**src/rtl/mmio_responder_if.sv**
```systemverilog
// mmio_responder_if: data-memory bus between the processor and the I/O page.
//   addr/wdata/we/re : driven by the processor (master)
//   rdata/sel        : driven by the responder (slave); rdata valid when sel is high
interface mmio_responder_if #(
   parameter int unsigned DBITS = 16
);
   logic [DBITS-1:0] addr;
   logic [DBITS-1:0] wdata;
   logic             we;
   logic             re;
   logic [DBITS-1:0] rdata;
   logic             sel;

   modport master (output addr, output wdata, output we, output re,
                   input  rdata, input sel);
   modport slave  (input  addr, input  wdata, input  we, input  re,
                   output rdata, output sel);
endinterface

```
**src/rtl/mmio_responder.sv**
```systemverilog
// mmio_responder_debounce: 2-flop synchronizer plus stability counter for one input group.
//   din  : raw asynchronous vector
//   deb  : debounced vector (registered)
//   ev_c : high in the cycle whose closing edge loads a new debounced value
module mmio_responder_debounce #(
   parameter int unsigned W = 4,
   parameter int unsigned D = 10
) (
   input  logic         clk,
   input  logic         rst_n,
   input  logic [W-1:0] din,
   output logic [W-1:0] deb,
   output logic         ev_c
);
   localparam int unsigned CW = (D < 2) ? 1 : $clog2(D);

   logic [W-1:0]  s1, s2, prev;
   logic [CW-1:0] cnt;
   logic [CW-1:0] base_c;

   // A cycle in which the synchronized vector just changed opens a new window and counts as its first.
   always_comb begin
      base_c = (s2 != prev) ? '0 : cnt;
      ev_c   = (s2 != deb) && (base_c == CW'(D - 1));
   end

   always_ff @(posedge clk or negedge rst_n) begin
      if (!rst_n) begin
         s1   <= '0;
         s2   <= '0;
         prev <= '0;
         deb  <= '0;
         cnt  <= '0;
      end else begin
         s1   <= din;
         s2   <= s1;
         prev <= s2;
         if (s2 == deb) begin
            cnt <= '0;
         end else if (ev_c) begin
            cnt <= '0;
            deb <= s2;
         end else begin
            cnt <= base_c + CW'(1);
         end
      end
   end
endmodule

// mmio_responder: I/O page (0xFFF0-0xFFFF) decoder with key/switch inputs and display outputs.
//   clk, rst_n        : clock, async active-low reset
//   bus               : processor data bus (addr/wdata/we/re in, rdata/sel out)
//   key, sw           : raw board inputs (key active-low)
//   irq               : (KCTRL.RDY & IE) | (SCTRL.RDY & IE)
//   hexout, ledr, ledg: output registers
module mmio_responder #(
   parameter int unsigned DBITS           = 16,
   parameter int unsigned DEBOUNCE_CYCLES = 10
) (
   input  logic               clk,
   input  logic               rst_n,
   mmio_responder_if.slave    bus,
   input  logic [3:0]         key,
   input  logic [9:0]         sw,
   output logic               irq,
   output logic [DBITS-1:0]   hexout,
   output logic [9:0]         ledr,
   output logic [7:0]         ledg
);
   localparam logic [2:0] IDX_KDATA = 3'd0;
   localparam logic [2:0] IDX_SDATA = 3'd1;
   localparam logic [2:0] IDX_KCTRL = 3'd2;
   localparam logic [2:0] IDX_SCTRL = 3'd3;
   localparam logic [2:0] IDX_HEX   = 3'd4;
   localparam logic [2:0] IDX_LEDR  = 3'd5;
   localparam logic [2:0] IDX_LEDG  = 3'd6;

   // Control register bits packed as {ie, ovr, rdy}.
   logic [2:0] kctrl_q, sctrl_q, kctrl_d, sctrl_d;
   logic [3:0] kdeb;
   logic [9:0] sdeb;
   logic       k_ev_c, s_ev_c;
   logic       sel_c, wr_c, rd_c;
   logic [2:0] idx_c;
   logic [DBITS-1:0] rdata_c;
   logic       unused_addr0;

   assign unused_addr0 = bus.addr[0];

   mmio_responder_debounce #(.W(4), .D(DEBOUNCE_CYCLES)) u_key_db (
      .clk(clk), .rst_n(rst_n), .din(~key), .deb(kdeb), .ev_c(k_ev_c));

   mmio_responder_debounce #(.W(10), .D(DEBOUNCE_CYCLES)) u_sw_db (
      .clk(clk), .rst_n(rst_n), .din(sw), .deb(sdeb), .ev_c(s_ev_c));

   // Sticky status update; a same-cycle event beats any clear and leaves OVR low if RDY was cleared.
   function automatic logic [2:0] ctrl_next(input logic [2:0] cur, input logic ev,
                                            input logic wr, input logic rdclr,
                                            input logic [DBITS-1:0] wd);
      logic clr_rdy, clr_ovr;
      logic [2:0] nxt;
      nxt     = cur;
      clr_rdy = rdclr | (wr & ~wd[0]);
      clr_ovr = rdclr | (wr & ~wd[2]);
      if (wr)      nxt[2] = wd[4];
      if (clr_rdy) nxt[0] = 1'b0;
      if (clr_ovr) nxt[1] = 1'b0;
      if (ev) begin
         nxt[0] = 1'b1;
         if (clr_rdy)     nxt[1] = 1'b0;
         else if (cur[0]) nxt[1] = 1'b1;
      end
      return nxt;
   endfunction

   // Address decode and read mux.
   always_comb begin
      sel_c   = (bus.addr[DBITS-1:4] == 12'hFFF);
      idx_c   = bus.addr[3:1];
      wr_c    = sel_c & bus.we;
      rd_c    = sel_c & bus.re;
      rdata_c = '0;
      if (sel_c) begin
         case (idx_c)
            IDX_KDATA: rdata_c = DBITS'(kdeb);
            IDX_SDATA: rdata_c = DBITS'(sdeb);
            IDX_KCTRL: rdata_c = DBITS'({kctrl_q[2], 1'b0, kctrl_q[1], 1'b0, kctrl_q[0]});
            IDX_SCTRL: rdata_c = DBITS'({sctrl_q[2], 1'b0, sctrl_q[1], 1'b0, sctrl_q[0]});
            IDX_HEX:   rdata_c = hexout;
            IDX_LEDR:  rdata_c = DBITS'(ledr);
            IDX_LEDG:  rdata_c = DBITS'(ledg);
            default:   rdata_c = DBITS'(16'hDEAD);
         endcase
      end
      kctrl_d = ctrl_next(kctrl_q, k_ev_c, wr_c && (idx_c == IDX_KCTRL),
                          rd_c && (idx_c == IDX_KDATA), bus.wdata);
      sctrl_d = ctrl_next(sctrl_q, s_ev_c, wr_c && (idx_c == IDX_SCTRL),
                          rd_c && (idx_c == IDX_SDATA), bus.wdata);
   end

   assign bus.sel   = sel_c;
   assign bus.rdata = rdata_c;
   assign irq       = (kctrl_q[0] & kctrl_q[2]) | (sctrl_q[0] & sctrl_q[2]);

   // Status and output registers.
   always_ff @(posedge clk or negedge rst_n) begin
      if (!rst_n) begin
         kctrl_q <= '0;
         sctrl_q <= '0;
         hexout  <= '0;
         ledr    <= '0;
         ledg    <= '0;
      end else begin
         kctrl_q <= kctrl_d;
         sctrl_q <= sctrl_d;
         if (wr_c && (idx_c == IDX_HEX))  hexout <= bus.wdata;
         if (wr_c && (idx_c == IDX_LEDR)) ledr   <= bus.wdata[9:0];
         if (wr_c && (idx_c == IDX_LEDG)) ledg   <= bus.wdata[7:0];
      end
   end
endmodule

```
**src/flat_wrapper.sv**
```systemverilog
// flat-port wrapper written by rule: the top's interface ports become plain ports
module mmio_responder_flat 
#(
   parameter int unsigned DBITS           = 16,
   parameter int unsigned DEBOUNCE_CYCLES = 10
)
  (clk, rst_n, key, sw, irq, hexout, ledr, ledg, bus_addr, bus_wdata, bus_we, bus_re, bus_rdata, bus_sel);
  mmio_responder_if #(.DBITS(DBITS)) bus_i ();
  input  logic clk;
  input  logic rst_n;
  input  logic [3:0] key;
  input  logic [9:0] sw;
  output logic irq;
  output logic [DBITS-1:0] hexout;
  output logic [9:0] ledr;
  output logic [7:0] ledg;
  input wire logic [$bits(bus_i.addr)-1:0] bus_addr;
  input wire logic [$bits(bus_i.wdata)-1:0] bus_wdata;
  input wire logic [$bits(bus_i.we)-1:0] bus_we;
  input wire logic [$bits(bus_i.re)-1:0] bus_re;
  output wire logic [$bits(bus_i.rdata)-1:0] bus_rdata;
  output wire logic [$bits(bus_i.sel)-1:0] bus_sel;
  assign bus_i.addr = bus_addr;
  assign bus_i.wdata = bus_wdata;
  assign bus_i.we = bus_we;
  assign bus_i.re = bus_re;
  assign bus_rdata = bus_i.rdata;
  assign bus_sel = bus_i.sel;
  mmio_responder #(.DBITS(DBITS), .DEBOUNCE_CYCLES(DEBOUNCE_CYCLES)) u_core (.clk(clk), .rst_n(rst_n), .bus(bus_i), .key(key), .sw(sw), .irq(irq), .hexout(hexout), .ledr(ledr), .ledg(ledg));
endmodule
```
**config.mk**
```make
export PLATFORM = ihp-sg13g2
export DESIGN_NAME = mmio_responder_flat
export DESIGN_NICKNAME = d
export VERILOG_FILES = /design/src/rtl/mmio_responder_if.sv /design/src/rtl/mmio_responder.sv /design/src/flat_wrapper.sv
export SDC_FILE = /design/constraint.sdc
export NUM_CORES = 1
export LEC_CHECK = 0
export BUFFER_PORTS_ARGS = -buffer_cell sg13g2_buf_2
export CAP_MARGIN = 25
export CORE_ASPECT_RATIO = 1.75
export CORE_MARGIN = 24
export CORE_UTILIZATION = 49
export CTS_BUF_LIST = sg13g2_buf_16
export CTS_CLUSTER_SIZE = 7
export DETAILED_ROUTE_END_ITERATION = 7
export MAX_ROUTING_LAYER = Metal4
export PLACE_DENSITY = 0.77
export SLEW_MARGIN = 20
export SYNTH_ARGS = -nofsm -noshare
export SYNTH_HDL_FRONTEND = slang
export SYNTH_SLANG_ARGS = --single-unit
```
**constraint.sdc**
```tcl
create_clock -name clk -period 1 [get_ports clk]
set_input_delay 0.05 -clock clk [delete_from_list [all_inputs] [get_ports clk]]
set_output_delay 0.05 -clock clk [all_outputs]
set_load 0.01 [all_outputs]
```
Yosys cells after proc, flatten, opt, wreduce, memory -nomap -nowiden
Cells that the tools add are included.
- register bits: 104
- output and inout bits: 52
- logic and storage cells: 86
- add/sub/neg operators: 2
- mux-type cells: 18
- eq/ne operators: 15
- reduce and logical (&&, ||, !) cells: 14
- bitwise gates (word level): 18
- operators by type and width (cell ; count):
    $pmux W16 S7 ; 1
    $mux W4 ; 6
    $ne A10 B10 Y1 ; 2
    $mux W16 ; 1
    $eq A12 B12 Y1 const B ; 1
    $eq A10 B10 Y1 ; 1
    $eq A3 B3 Y1 const B ; 3
    $logic_and A1 B1 Y1 ; 9
    $add A4 B1 Y4 const B ; 2
    $and A1 B1 Y1 ; 8
    $eq A4 B4 Y1 const B ; 2
    $mux W1 ; 8
    $ne A4 B4 Y1 ; 2
    $eq A3 B2 Y1 const B ; 2
    $or A1 B1 Y1 ; 5
    $eq A4 B4 Y1 ; 1
    $mux W2 ; 2
    $not A1 Y1 ; 4
    $not A4 Y4 ; 1
    $reduce_and A2 Y1 ; 2
    $reduce_bool A2 Y1 ; 2
    $eq A3 B1 Y1 const B ; 1
    $logic_not A3 Y1 ; 1

Depth between registers and ports, before layout
Gate-level depths: netlist of the first run.
- depth after elaboration: 9
- depth in mapped cells: 9
- gate-level depth less buffers: 6

By module
Synthesis of the first run repeated with hierarchy kept, for this count alone.
- cell total of the unflattened synthesis: 368
- area, all modules: 8369.6 um2
- modules (own cells, without submodules) (module ; area each (um2) ; seq. area each (um2) ; cells an instance ; instances):
    mmio_responder ; 4071.4 ; 1959.6 ; 211 ; 1
    mmio_responder_debounce (u_core.u_sw_db) ; 2915.7 ; 2155.5 ; 102 ; 1
    mmio_responder_debounce (u_core.u_key_db) ; 1382.5 ; 979.8 ; 55 ; 1

Least setup slack after synthesis of the first run
Ideal clock, no wire load.
- path type: register -> register
- start point: register u_core.u_sw_db.s2[4]
- end point: register u_core.u_sw_db.deb[0]
- path buffers: 1
- path slack: -87 ps
- library setup time: 118 ps
- data required time: 882 ps
- cell stages (with the launch flop): 7
- arrival time: 969 ps
- clock period less this slack: 1087 ps
- cells stage by stage: dfrbpq_1 xor2_1 nor4_1 and4_1 nor4_1 buf_4 mux2_1
- longest elaborated chain between the ends: 5
- ends and longest elaborated chain (item ; RTL line ; RTL):
    from (decl) ; mmio_responder.sv:17 ; logic [W-1:0] s1, s2, prev;
    from (signal assigned) ; mmio_responder.sv:30 ; s2 <= '0;
    from (signal assigned) ; mmio_responder.sv:36 ; s2 <= s1;
    $ne A10 B10 Y1 ; mmio_responder.sv:23 ; base_c = (s2 != prev) ? '0 : cnt;
    $mux W4 ; mmio_responder.sv:23 ;
    $eq A4 B4 Y1 ; mmio_responder.sv:24 ; ev_c = (s2 != deb) && (base_c == CW'(D - 1));
    $logic_and A1 B1 Y1 ; mmio_responder.sv:24 ;
    $reduce_and A2 Y1 (no source line) (*) ; -- ;
    to (signal assigned) ; mmio_responder.sv:32 ; deb <= '0;
    to (signal assigned) ; mmio_responder.sv:42 ; deb <= s2;
    to (decl) ; mmio_responder.sv:12 ; output logic [W-1:0] deb,
Every way passes the cells marked *; elsewhere a longest branch is shown, timed or not.
A chain may end at the register's enable or synchronous reset.

Worst setup path in the final report of the first run
- start point: register u_core.u_sw_db.s2[8]
- end point: register u_core.u_sw_db.deb[0]
Same word-level chain as after synthesis.

==> results of run 1 <==
[cells by family (layout without fill, tap and decap cells)]
group	Yosys count	count (layout)	synth area share
AND/OR/NAND/NOR	97	97	0.1092
flip-flops	104	104	0.6184
XOR/XNOR	31	31	0.05462
buffers and inverters	28	283	0.03061
multiplexers	56	56	0.1306
AO/OA/AOI/OAI	46	46	0.05655
[layer usage]
metal | track usage | vias to the layer above
Metal1 | - | 1871
Metal4 | 0.001995 | 0
Metal2 | 0.2025 | 1650
Metal3 | 0.1156 | 117
Metal5 | - | -
[cell type report]
class	instances	area, um^2	area share
clock buffer	17	771.1	0.06748
clock inverter	15	81.65	0.007145
inverter	14	83.46	0.007304
multi-input combinational	230	3028	0.2650
sequential	104	5135	0.4493
timing repair buffer	237	2328	0.2037
[flip-flops by register name, indices dropped and copies added, names as in the netlist, 8 cells and up]
name / cells
u_core.u_sw_db.deb: 10
u_core.ledg: 8
u_core.u_sw_db.s2: 10
u_core.u_sw_db.s1: 10
u_core.hexout: 16
u_core.ledr: 10
u_core.u_sw_db.prev: 10
[per-stage QoR]
stage | hold WS, ns | power (uW)
floorplan | 0.08223 | 5844
global placement | 0.1410 | 6053
detailed placement | 0.1412 | 6067
CTS | 0.004079 | 9836
global route | 0.007075 | 10040
finish | 0.02736 | 9817
[critical path, delay by kind of cell (launching register included)]
family                    cells  cell delay [ns]
xor gates and xnor gates      1             0.14
and+or+nand+nor               3             0.35
DFF                           1             0.22
muxes                         1             0.16
buffers and inverters         1             0.17
[repair_timing]
| action | in CTS | in global routing |
|---|---|---|
| setup endpoints to repair | 34 | 38 |
| cloned | 0 | 0 |
| hold buffers | 16 | 0 |
| setup buffers | 7 | 10 |
| endpoints found under the hold margin | 16 | 0 |
| pin swaps | 22 | 19 |
| gates resized for setup | 44 | 21 |
[final timing paths]
kind / slack, ns / to
hold reg to reg: 0.19 / u_core.u_sw_db.s2[7]
min in group asynchronous: 0.12 / u_core.u_key_db.s1[1]
setup / recovery: -0.15 / u_core.u_sw_db.deb[0]
setup reg to reg: -0.15 / u_core.u_sw_db.deb[0]
max in group asynchronous: 0.52 / u_core.u_sw_db.prev[9]
hold / removal: 0.03 / u_core.hexout[12]
[cells in the final DEF, fill, tap and decap left out, types with 3 or more instances in the layout]
cell / synthesis / routed
a21oi_1: 17 / 10
a21oi_2: 0 / 7
a221oi_1: 5 / 5
a22oi_1: 10 / 10
and2_1: 8 / 8
and4_1: 7 / 7
buf_1: 4 / 81
buf_16: 0 / 17
buf_2: 4 / 120
buf_4: 4 / 9
buf_8: 2 / 11
dfrbpq_1: 104 / 82
dfrbpq_2: 0 / 22
dlygate4sd3_1: 0 / 16
inv_1: 13 / 27
mux2_1: 53 / 53
mux4_1: 3 / 3
nand2_1: 15 / 12
nand2_2: 0 / 3
nand2b_1: 8 / 8
nand3_1: 5 / 5
nand4_1: 10 / 10
nor2_1: 21 / 12
nor2_2: 0 / 9
nor2b_1: 5 / 4
nor3_1: 6 / 5
nor4_2: 0 / 4
o21ai_1: 13 / 13
xnor2_1: 9 / 9
xor2_1: 22 / 22
[report_power, final]
group / switching (uW) / internal, uW
logic: 210 / 213
registers: 33.2 / 5650
clock network: 1210 / 2500
total: 1460 / 8360
==> results.py, run 1 <==
metrics = {
    "status": {
        "status": "finished with violations",
        "violations": "max-fanout violations, negative setup slack",
    },
    "synthesis": {
        "synth_commonest_cells": "dfrbpq_1, mux2_1, xor2_1",
        "synth.distinct_cells": 30,
        "ys.flop_type": "dfrbpq_1",
        "synth_nets": 412,
        "synth_most_common_cell": "dfrbpq_1",
        "synth_area_leaders": "dfrbpq_1, mux2_1, xor2_1",
        "synth_top_area_share": 0.6184,
        "synth_top_cell_by_area": "dfrbpq_1",
        "synth_seq_cells": 104,
        "syn_area_um2": 8239,
        "yosysWarnings": 1,
        "syn_area_per_cell_um2": 22.76,
        "synthCells": 362,
        "seq_area_frac_synth": 0.6184,
    },
    "cells_and_area": {
        "syn2layout_area_growth_pct": 38.69,
        "final_cells": 617,
        "nNetsFinal": 654,
        "layout-drive-gt1-share": 0.3355,
        "finalInstanceArea_um2": 11430,
        "antenna_cells": 0,
        "num-fill-cells": 656,
        "utilization": 0.7016,
    },
    "routing": {
        "vias_per_cell": 5.896,
        "postRouteAntennaNets": 0,
        "totalWireLength_um": 18360,
        "drt_pass1_iterations": 4,
        "wl_metal2_um": 9779,
        "vias": 3638,
        "wl_per_cell_um": 29.76,
        "top_layer": "Metal4",
        "wl_metal3_um": 7690,
        "route.metal4.wl_um": 895,
        "drc": 0,
        "drt_iter0_drc": 149,
    },
    "die": {
        "io_pins": 102,
        "initial_core_util": 0.5059,
        "die_height_um": 219.5,
        "dieArea_um2": 32060,
        "core_area_um2": 16290,
        "tap_cells": 0,
        "row_count": 44,
        "die_width_um": 146.0,
    },
    "sta": {
        "slew_viol_final": 0,
        "finalCritPeriodShare": 1.153,
        "clock.fmax_ghz": 0.8671,
        "clock_skew_ns": 0.004695,
        "hold_violations": 0,
        "fin_setup_tns_ns": -2.465,
        "finalCriticalPeriod_ns": 1.153,
        "setup_violations": 28,
        "tightest_slew_ns": 0.2407,
        "drv_fanout": 1,
        "setup_slack_ns": -0.1532,
        "rsz0062_at_grt": "true",
        "worst_slew_margin_rel": 0.9040,
    },
    "critical_path": {
        "path_class": "register to register",
        "cpPeakStageDelay_ns": 0.22,
        "worstPathRequired_ns": 1.09,
        "cp_max_fo": 6,
        "reg2reg_depth": 6,
        "path_cells": "xor2_1, nor4_2, and4_1, nor4_2, buf_4, mux2_1",
        "cp_common_cell": "nor4_2",
        "r2r-start": "u_core.u_sw_db.s2[8]",
        "startpoint_type": "register",
        "worst_path_max_delay_cell": "dfrbpq_2",
        "arrival_ns": 1.25,
        "startpoint": "u_core.u_sw_db.s2[8]",
        "endpoint_kind": "register",
    },
    "clock_tree": {
        "clock_tree.root_cell": "buf_16",
        "h-tree-depth": 4,
        "clkLatencyLatePin_ns": 0.21,
        "clkTransAtPathRegs_ns": 0.03,
        "clockBufferDepth": 2,
        "cts_tree": "built",
        "numCtsBuffers": 17,
        "cts_sinks": 104,
    },
    "global_route": {
        "antenna_found_initial": 0,
        "grt_start_max_net_pins": 17,
        "overflow": 0,
        "track_usage": 0.1075,
        "first_global_vias": 3824,
        "grt_pass1_wl_um": 27400,
    },
    "power_and_ir_drop": {
        "ir_drop_v": 0.006614,
        "p_leak_uw": 0.4134,
        "pwr_density_cell_nw_per_um2": 859.1,
    },
    "place": {
        "portBuffers": 100,
        "place_inst": 552,
        "post-place-ws_ns": -0.1627,
        "dpl_cell_area_um2": 9903,
        "place_congestion": 0.7713,
        "place_hpwl_um": 13930,
    },
    "job": {
        "maxCapViolations": 0,
    },
    "min_path": {
        "hold_path.class": "input pin to register",
        "min-delay-start": "bus_wdata[12]",
        "hold_path_depth": 2,
    },
}
(Power assumes the default switching activity.)
==> inputs of run 2 (changes only) <==
--- a/config.mk
+++ b/config.mk
@@ -7,7 +7,6 @@
 export LEC_CHECK = 0
 export BUFFER_PORTS_ARGS = -buffer_cell sg13g2_buf_2
 export CAP_MARGIN = 25
-export CORE_ASPECT_RATIO = 1.75
 export CORE_MARGIN = 24
 export CORE_UTILIZATION = 49
 export CTS_BUF_LIST = sg13g2_buf_16
==> results.py, run 2 (same netlist as run 1, synthesis figures left out) <==
metrics = {
    "power_and_ir_drop": {
        "power_frac_seq": 0.578,
        "p_leak_uw": 0.4066,
        "switching_power_uw": 1473,
        "clkPwrFrac": 0.379,
        "power.internal_uw": 8355,
        "comb_power_share": 0.043,
        "ir_drop_v": 0.02400,
        "pwr_density_cell_nw_per_um2": 862.4,
        "p_sw_frac": 0.1499,
    },
    "global_route": {
        "antenna_found_initial": 0,
        "grt_start_max_net_pins": 17,
        "track_usage": 0.1066,
        "first_global_vias": 3833,
        "overflow": 0,
        "grt_pass1_wl_um": 26750,
    },
    "critical_path": {
        "cp_max_fo": 5,
        "reg2reg_depth": 6,
        "arrival_ns": 1.31,
        "cp_common_cell": "nor4_2",
        "cp_top_family": "simple AND/OR/NAND/NOR gates",
        "worst_path_max_delay_cell": "dfrbpq_2",
        "r2r-end": "u_core.u_sw_db.deb[8]",
        "r2r-start": "u_core.u_sw_db.s2[0]",
        "worstPathRequired_ns": 1.10,
        "reg2reg_slack_ns": -0.21,
        "path_class": "register to register",
        "startpoint_type": "register",
        "cp_num_buf_inv": 1,
        "cpPeakStageDelay_ns": 0.20,
        "startpoint": "u_core.u_sw_db.s2[0]",
        "path_cells": "xor2_1, nor4_2, and4_1, nor4_2, buf_2, mux2_1",
        "endpoint_kind": "register",
    },
    "min_path": {
        "min-delay-start": "bus_wdata[13]",
        "hold_path.class": "input pin to register",
        "hold_end": "u_core.hexout[13]",
        "hold_path_depth": 2,
    },
    "place": {
        "post-place-ws_ns": -0.2050,
        "dpl_cell_area_um2": 9850,
        "place_congestion": 0.7272,
        "place_hpwl_um": 13590,
        "portBuffers": 100,
    },
    "sta": {
        "worst_slew_margin_rel": 0.9077,
        "finalCritPeriodShare": 1.211,
        "tightest_slew_ns": 0.2314,
        "hold_violations": 0,
        "slew_viol_final": 0,
        "clock.fmax_ghz": 0.8255,
        "finalCriticalPeriod_ns": 1.211,
        "setup_violations": 24,
        "whs_ns": 0.03108,
        "setup_slack_ns": -0.2113,
        "rsz0062_at_grt": "true",
        "drv_fanout": 1,
        "fin_setup_tns_ns": -3.005,
        "clock_skew_ns": 0.01060,
    },
    "routing": {
        "wl_per_cell_um": 29.77,
        "totalWireLength_um": 18430,
        "vias_per_cell": 5.953,
        "drc": 0,
        "drt_iter0_drc": 176,
        "top_layer": "Metal4",
        "vias": 3685,
        "drt_pass1_iterations": 4,
        "postRouteAntennaNets": 0,
        "route.metal4.wl_um": 762,
        "wl_metal3_um": 8561,
        "wl_metal2_um": 9102,
    },
    "cells_and_area": {
        "num-fill-cells": 646,
        "regMostFlops": "u_core.hexout",
        "final_common_cell": "buf_2",
        "nNetsFinal": 656,
        "regArea_um2": 5133,
        "syn2layout_area_growth_pct": 38.32,
        "final_cell_mix": "buf_2, buf_1, dfrbpq_1",
        "largest_reg_flops": 16,
        "multi_input_area_um2": 3065,
        "layout-drive-gt1-share": 0.3344,
        "finalInstanceArea_um2": 11400,
        "antenna_cells": 0,
    },
    "clock_tree": {
        "cts_tree": "built",
        "numCtsBuffers": 17,
        "h-tree-depth": 4,
        "cts_sinks": 104,
        "clock_tree.root_cell": "buf_16",
        "clockBufferDepth": 2,
        "clkTransAtPathRegs_ns": 0.03,
        "clkLatencyLatePin_ns": 0.22,
    },
    "job": {
        "maxCapViolations": 0,
    },
    "die": {
        "row_count": 33,
        "dieArea_um2": 31570,
        "die_width_um": 177.7,
        "core_area_um2": 16170,
        "initial_core_util": 0.5097,
        "tap_cells": 0,
        "io_pins": 102,
        "die_height_um": 177.7,
    },
    "status": {
        "status": "finished with violations",
        "violations": "max-fanout violations, negative setup slack",
    },
}
==> run 2: worst reg2reg max path, stage delays in order (launching register included) <==
cell,delay (ns)
dfrbpq_2,0.20
xor2_1,0.15
nor4_2,0.08
and4_1,0.11
nor4_2,0.19
buf_2,0.17
mux2_1,0.18
==> run 2: layout make-up <==
| class | count | area share |
|---|---|---|
| clock inverters | 15 | 0.007164 |
| clock buffers | 17 | 0.06766 |
| repair buffers | 239 | 0.1987 |
| multi-input cells | 230 | 0.2689 |
| inverters | 14 | 0.007164 |
| flip-flops and latches | 104 | 0.4504 |
==> run 2: worst max path at each step <==
stage                                  to  slack (ns)  cells after the start
finish              u_core.u_sw_db.deb[8]       -0.21                      6
floorplan           u_core.u_sw_db.deb[1]       -0.06                      6
global placement    u_core.u_sw_db.deb[9]       -0.12                      6
CTS                 u_core.u_sw_db.deb[8]       -0.19                      6
detailed placement  u_core.u_sw_db.deb[7]       -0.20                      6
global route        u_core.u_sw_db.deb[6]       -0.29                      6
==> run 2: power groups by stage <==
stage / clock [uW] / combinational (uW) / sequential (uW)
2_1_floorplan: 0 / 129 / 5710
5_1_grt: 3900 / 456 / 5690
6_report: 3720 / 421 / 5680
4_1_cts: 3760 / 392 / 5680
3_5_place_dp: 0 / 347 / 5720
3_3_place_gp: 0 / 337 / 5710
==> run 2: routing by layer <==
layer,vias up,GRT usage
Metal5,-,-
Metal4,0,0.004754
Metal3,109,0.1285
Metal2,1702,0.1801
Metal1,1874,-
==> run 2: metrics by stage <==
step / total power (uW) / util / std cells
global placement: 6050 / 0.6093 / 549
global route: 10040 / 0.7049 / 619
floorplan: 5844 / - / 362
CTS: 9828 / 0.6872 / 606
finish: 9829 / 0.7049 / 619
detailed placement: 6063 / 0.6093 / 549
==> run 2: timing repair <==
action / in CTS / in global routing
endpoints found under the hold margin: 14 / 0
gates resized for setup: 28 / 39
pin swaps: 16 / 33
setup buffers: 11 / 15
setup endpoints to repair: 33 / 48
hold buffers: 14 / 0
==> inputs of run 3 (changes only) <==
--- a/config.mk
+++ b/config.mk
@@ -7,6 +7,7 @@
 export LEC_CHECK = 0
 export BUFFER_PORTS_ARGS = -buffer_cell sg13g2_buf_2
 export CAP_MARGIN = 25
+export CORE_ASPECT_RATIO = 0.9
 export CORE_MARGIN = 24
 export CORE_UTILIZATION = 49
 export CTS_BUF_LIST = sg13g2_buf_16
@@ -17,4 +18,5 @@
 export SLEW_MARGIN = 20
 export SYNTH_ARGS = -nofsm -noshare
 export SYNTH_HDL_FRONTEND = slang
+export SYNTH_HIERARCHICAL = 1
 export SYNTH_SLANG_ARGS = --single-unit
==> results.py, run 3 <==
metrics = {
    "critical_path": {
        "arrival_ns": 1.33,
        "reg2reg_depth": 8,
        "worstPathRequired_ns": 1.08,
        "reg2reg_slack_ns": -0.25,
        "cp_max_fo": 3,
        "r2r-start": "u_core/u_sw_db/s2[2]",
        "r2r-end": "u_core/sctrl_q[1]",
        "path_class": "register to register",
        "endpoint_kind": "register",
        "startpoint_type": "register",
    },
    "cells_and_area": {
        "largest_reg_flops": 16,
        "antenna_cells": 0,
        "final_cell_mix": "buf_2, dfrbpq_1, buf_1",
        "final_cells": 609,
        "syn2layout_area_growth_pct": 34.40,
        "regMostFlops": "u_core/hexout",
        "layout-drive-gt1-share": 0.3317,
        "nNetsFinal": 647,
        "final_common_cell": "buf_2",
    },
    "clock_tree": {
        "h-tree-depth": 4,
        "clockBufferDepth": 2,
        "cts_tree": "built",
        "clkLatencyLatePin_ns": 0.21,
        "numCtsBuffers": 17,
        "cts_sinks": 104,
        "clock_tree.root_cell": "buf_16",
        "clkTransAtPathRegs_ns": 0.03,
    },
    "synthesis": {
        "syn_area_um2": 8370,
        "yosysWarnings": 6,
        "synth_most_common_cell": "dfrbpq_1",
        "synthCells": 368,
        "synth_commonest_cells": "dfrbpq_1, mux2_1, a21oi_1, xnor2_1, nand2_1",
        "synth_top_area_share": 0.6087,
        "ys.flop_type": "dfrbpq_1",
        "synth_area_leaders": "dfrbpq_1, mux2_1, xnor2_1",
        "synth_seq_cells": 104,
        "seq_area_frac_synth": 0.6087,
        "syn_area_per_cell_um2": 22.74,
        "synth_nets": 418,
        "synth_top_cell_by_area": "dfrbpq_1",
        "synth.distinct_cells": 34,
    },
    "routing": {
        "drt_iter0_drc": 205,
        "vias": 3572,
        "vias_per_cell": 5.865,
        "wl_metal2_um": 9073,
        "postRouteAntennaNets": 0,
        "route.metal4.wl_um": 422,
        "wl_per_cell_um": 28.79,
        "drt_pass1_iterations": 4,
        "totalWireLength_um": 17530,
        "wl_metal3_um": 8037,
        "drc": 0,
    },
    "die": {
        "io_pins": 102,
        "dieArea_um2": 31950,
        "row_count": 32,
        "tap_cells": 0,
        "initial_core_util": 0.5023,
        "die_height_um": 172.0,
        "core_area_um2": 16660,
        "die_width_um": 185.8,
    },
    "sta": {
        "finalCritPeriodShare": 1.246,
        "slew_viol_final": 0,
        "finalCriticalPeriod_ns": 1.246,
        "drv_fanout": 1,
        "rsz0062_at_grt": "true",
        "clock.fmax_ghz": 0.8027,
        "worst_slew_margin_rel": 0.9072,
        "hold_violations": 0,
        "clock_skew_ns": 0.005906,
        "tightest_slew_ns": 0.2327,
        "setup_slack_ns": -0.2458,
        "setup_violations": 23,
    },
    "global_route": {
        "track_usage": 0.1035,
        "overflow": 0,
        "antenna_found_initial": 0,
        "first_global_vias": 3784,
        "grt_pass1_wl_um": 26810,
        "grt_start_max_net_pins": 17,
    },
    "min_path": {
        "min-delay-start": "bus_wdata[11]",
        "hold_path.class": "input pin to register",
        "hold_end": "u_core/hexout[11]",
        "hold_path_depth": 2,
    },
    "place": {
        "place_hpwl_um": 13310,
        "place_congestion": 0.7067,
        "place_inst": 547,
        "portBuffers": 100,
    },
    "power_and_ir_drop": {
        "p_leak_uw": 0.4365,
        "total_power_uw": 9809,
        "ir_drop_v": 0.01381,
        "pwr_density_cell_nw_per_um2": 872.0,
    },
    "job": {
        "maxCapViolations": 0,
    },
    "status": {
        "violations": "max-fanout violations, negative setup slack",
        "status": "finished with violations",
    },
}
-- run 3: layout make-up --
class / count / area [um^2]
timing repair buffer: 225 / 2099
inverter: 14 / 83.46
clock inverter: 14 / 76.20
fill: 730 / 5414
clock buffer: 17 / 771.1
sequential: 104 / 5142
multi-input combinational: 235 / 3077
-- run 3: how the worst max path moves through the flow --
| stage | from | to | depth (start not counted) |
|---|---|---|---|
| 2_1_floorplan | u_core/u_sw_db/s2[7] | u_core/u_sw_db/deb[6] | 6 |
| 3_3_place_gp | u_core/u_sw_db/s2[7] | u_core/sctrl_q[1] | 8 |
| 3_5_place_dp | u_core/u_sw_db/s2[7] | u_core/sctrl_q[1] | 8 |
| 4_1_cts | u_core/u_sw_db/s2[0] | u_core/sctrl_q[1] | 8 |
| 5_1_grt | u_core/u_sw_db/s2[0] | u_core/sctrl_q[1] | 8 |
| 6_report | u_core/u_sw_db/s2[2] | u_core/sctrl_q[1] | 8 |
-- run 3: cells by family after synthesis --
group                     count (synthesis)  synth area share
xor gates and xnor gates                 30           0.05203
muxes                                    63            0.1413
and+or+nand+nor                          87           0.09669
buffers and inverters                    29           0.03534
DFF                                     104            0.6087
AOI/OAI and AO/OA                        55           0.06588
-- run 3: power by group --
part | internal (uW) | switching, uW
sequential | 5660 | 32.0
combinational | 196 | 203
clock | 2500 | 1220
total | 8350 | 1460
-- run 3: timing repair --
item | 4_1_cts | 5_1_grt
gates resized for setup | 30 | 25
setup buffers | 21 | 8
endpoints found under the hold margin | 14 | 0
pin swaps | 23 | 19
setup endpoints to repair | 27 | 37
hold buffers | 14 | 0
-- run 3: per-stage QoR --
step / TNS, ns / instance area [um^2] / setup slack, ns / hold slack (ns) / util
5_1_grt: -4.615 / 11250 / -0.3606 / 0.02010 / 0.6751
4_1_cts: -2.742 / 11150 / -0.2432 / 0.02568 / 0.6693
3_5_place_dp: -4.001 / 9841 / -0.2492 / 0.1412 / 0.5906
2_1_floorplan: -1.121 / 8410 / -0.09716 / 0.08223 / -
6_report: -2.972 / 11250 / -0.2458 / 0.03300 / 0.6751
3_3_place_gp: -2.432 / 9841 / -0.1852 / 0.1408 / 0.5906
-- run 3: critical path, cell delays in order, from the launching register on --
cell and delay (ns):
dfrbpq_2 0.20, xnor2_1 0.10, nand4_1 0.14, or2_1 0.15, nor4_2 0.19, buf_1 0.14, buf_1 0.07, a21oi_1 0.06
a21oi_1 0.07
-- run 3: metal layers --
metal | GRT usage | part of all wire
Metal2 | 0.1842 | 0.52
Metal3 | 0.1205 | 0.46
Metal4 | 0.0007147 | 0.024
Metal5 | - | 0
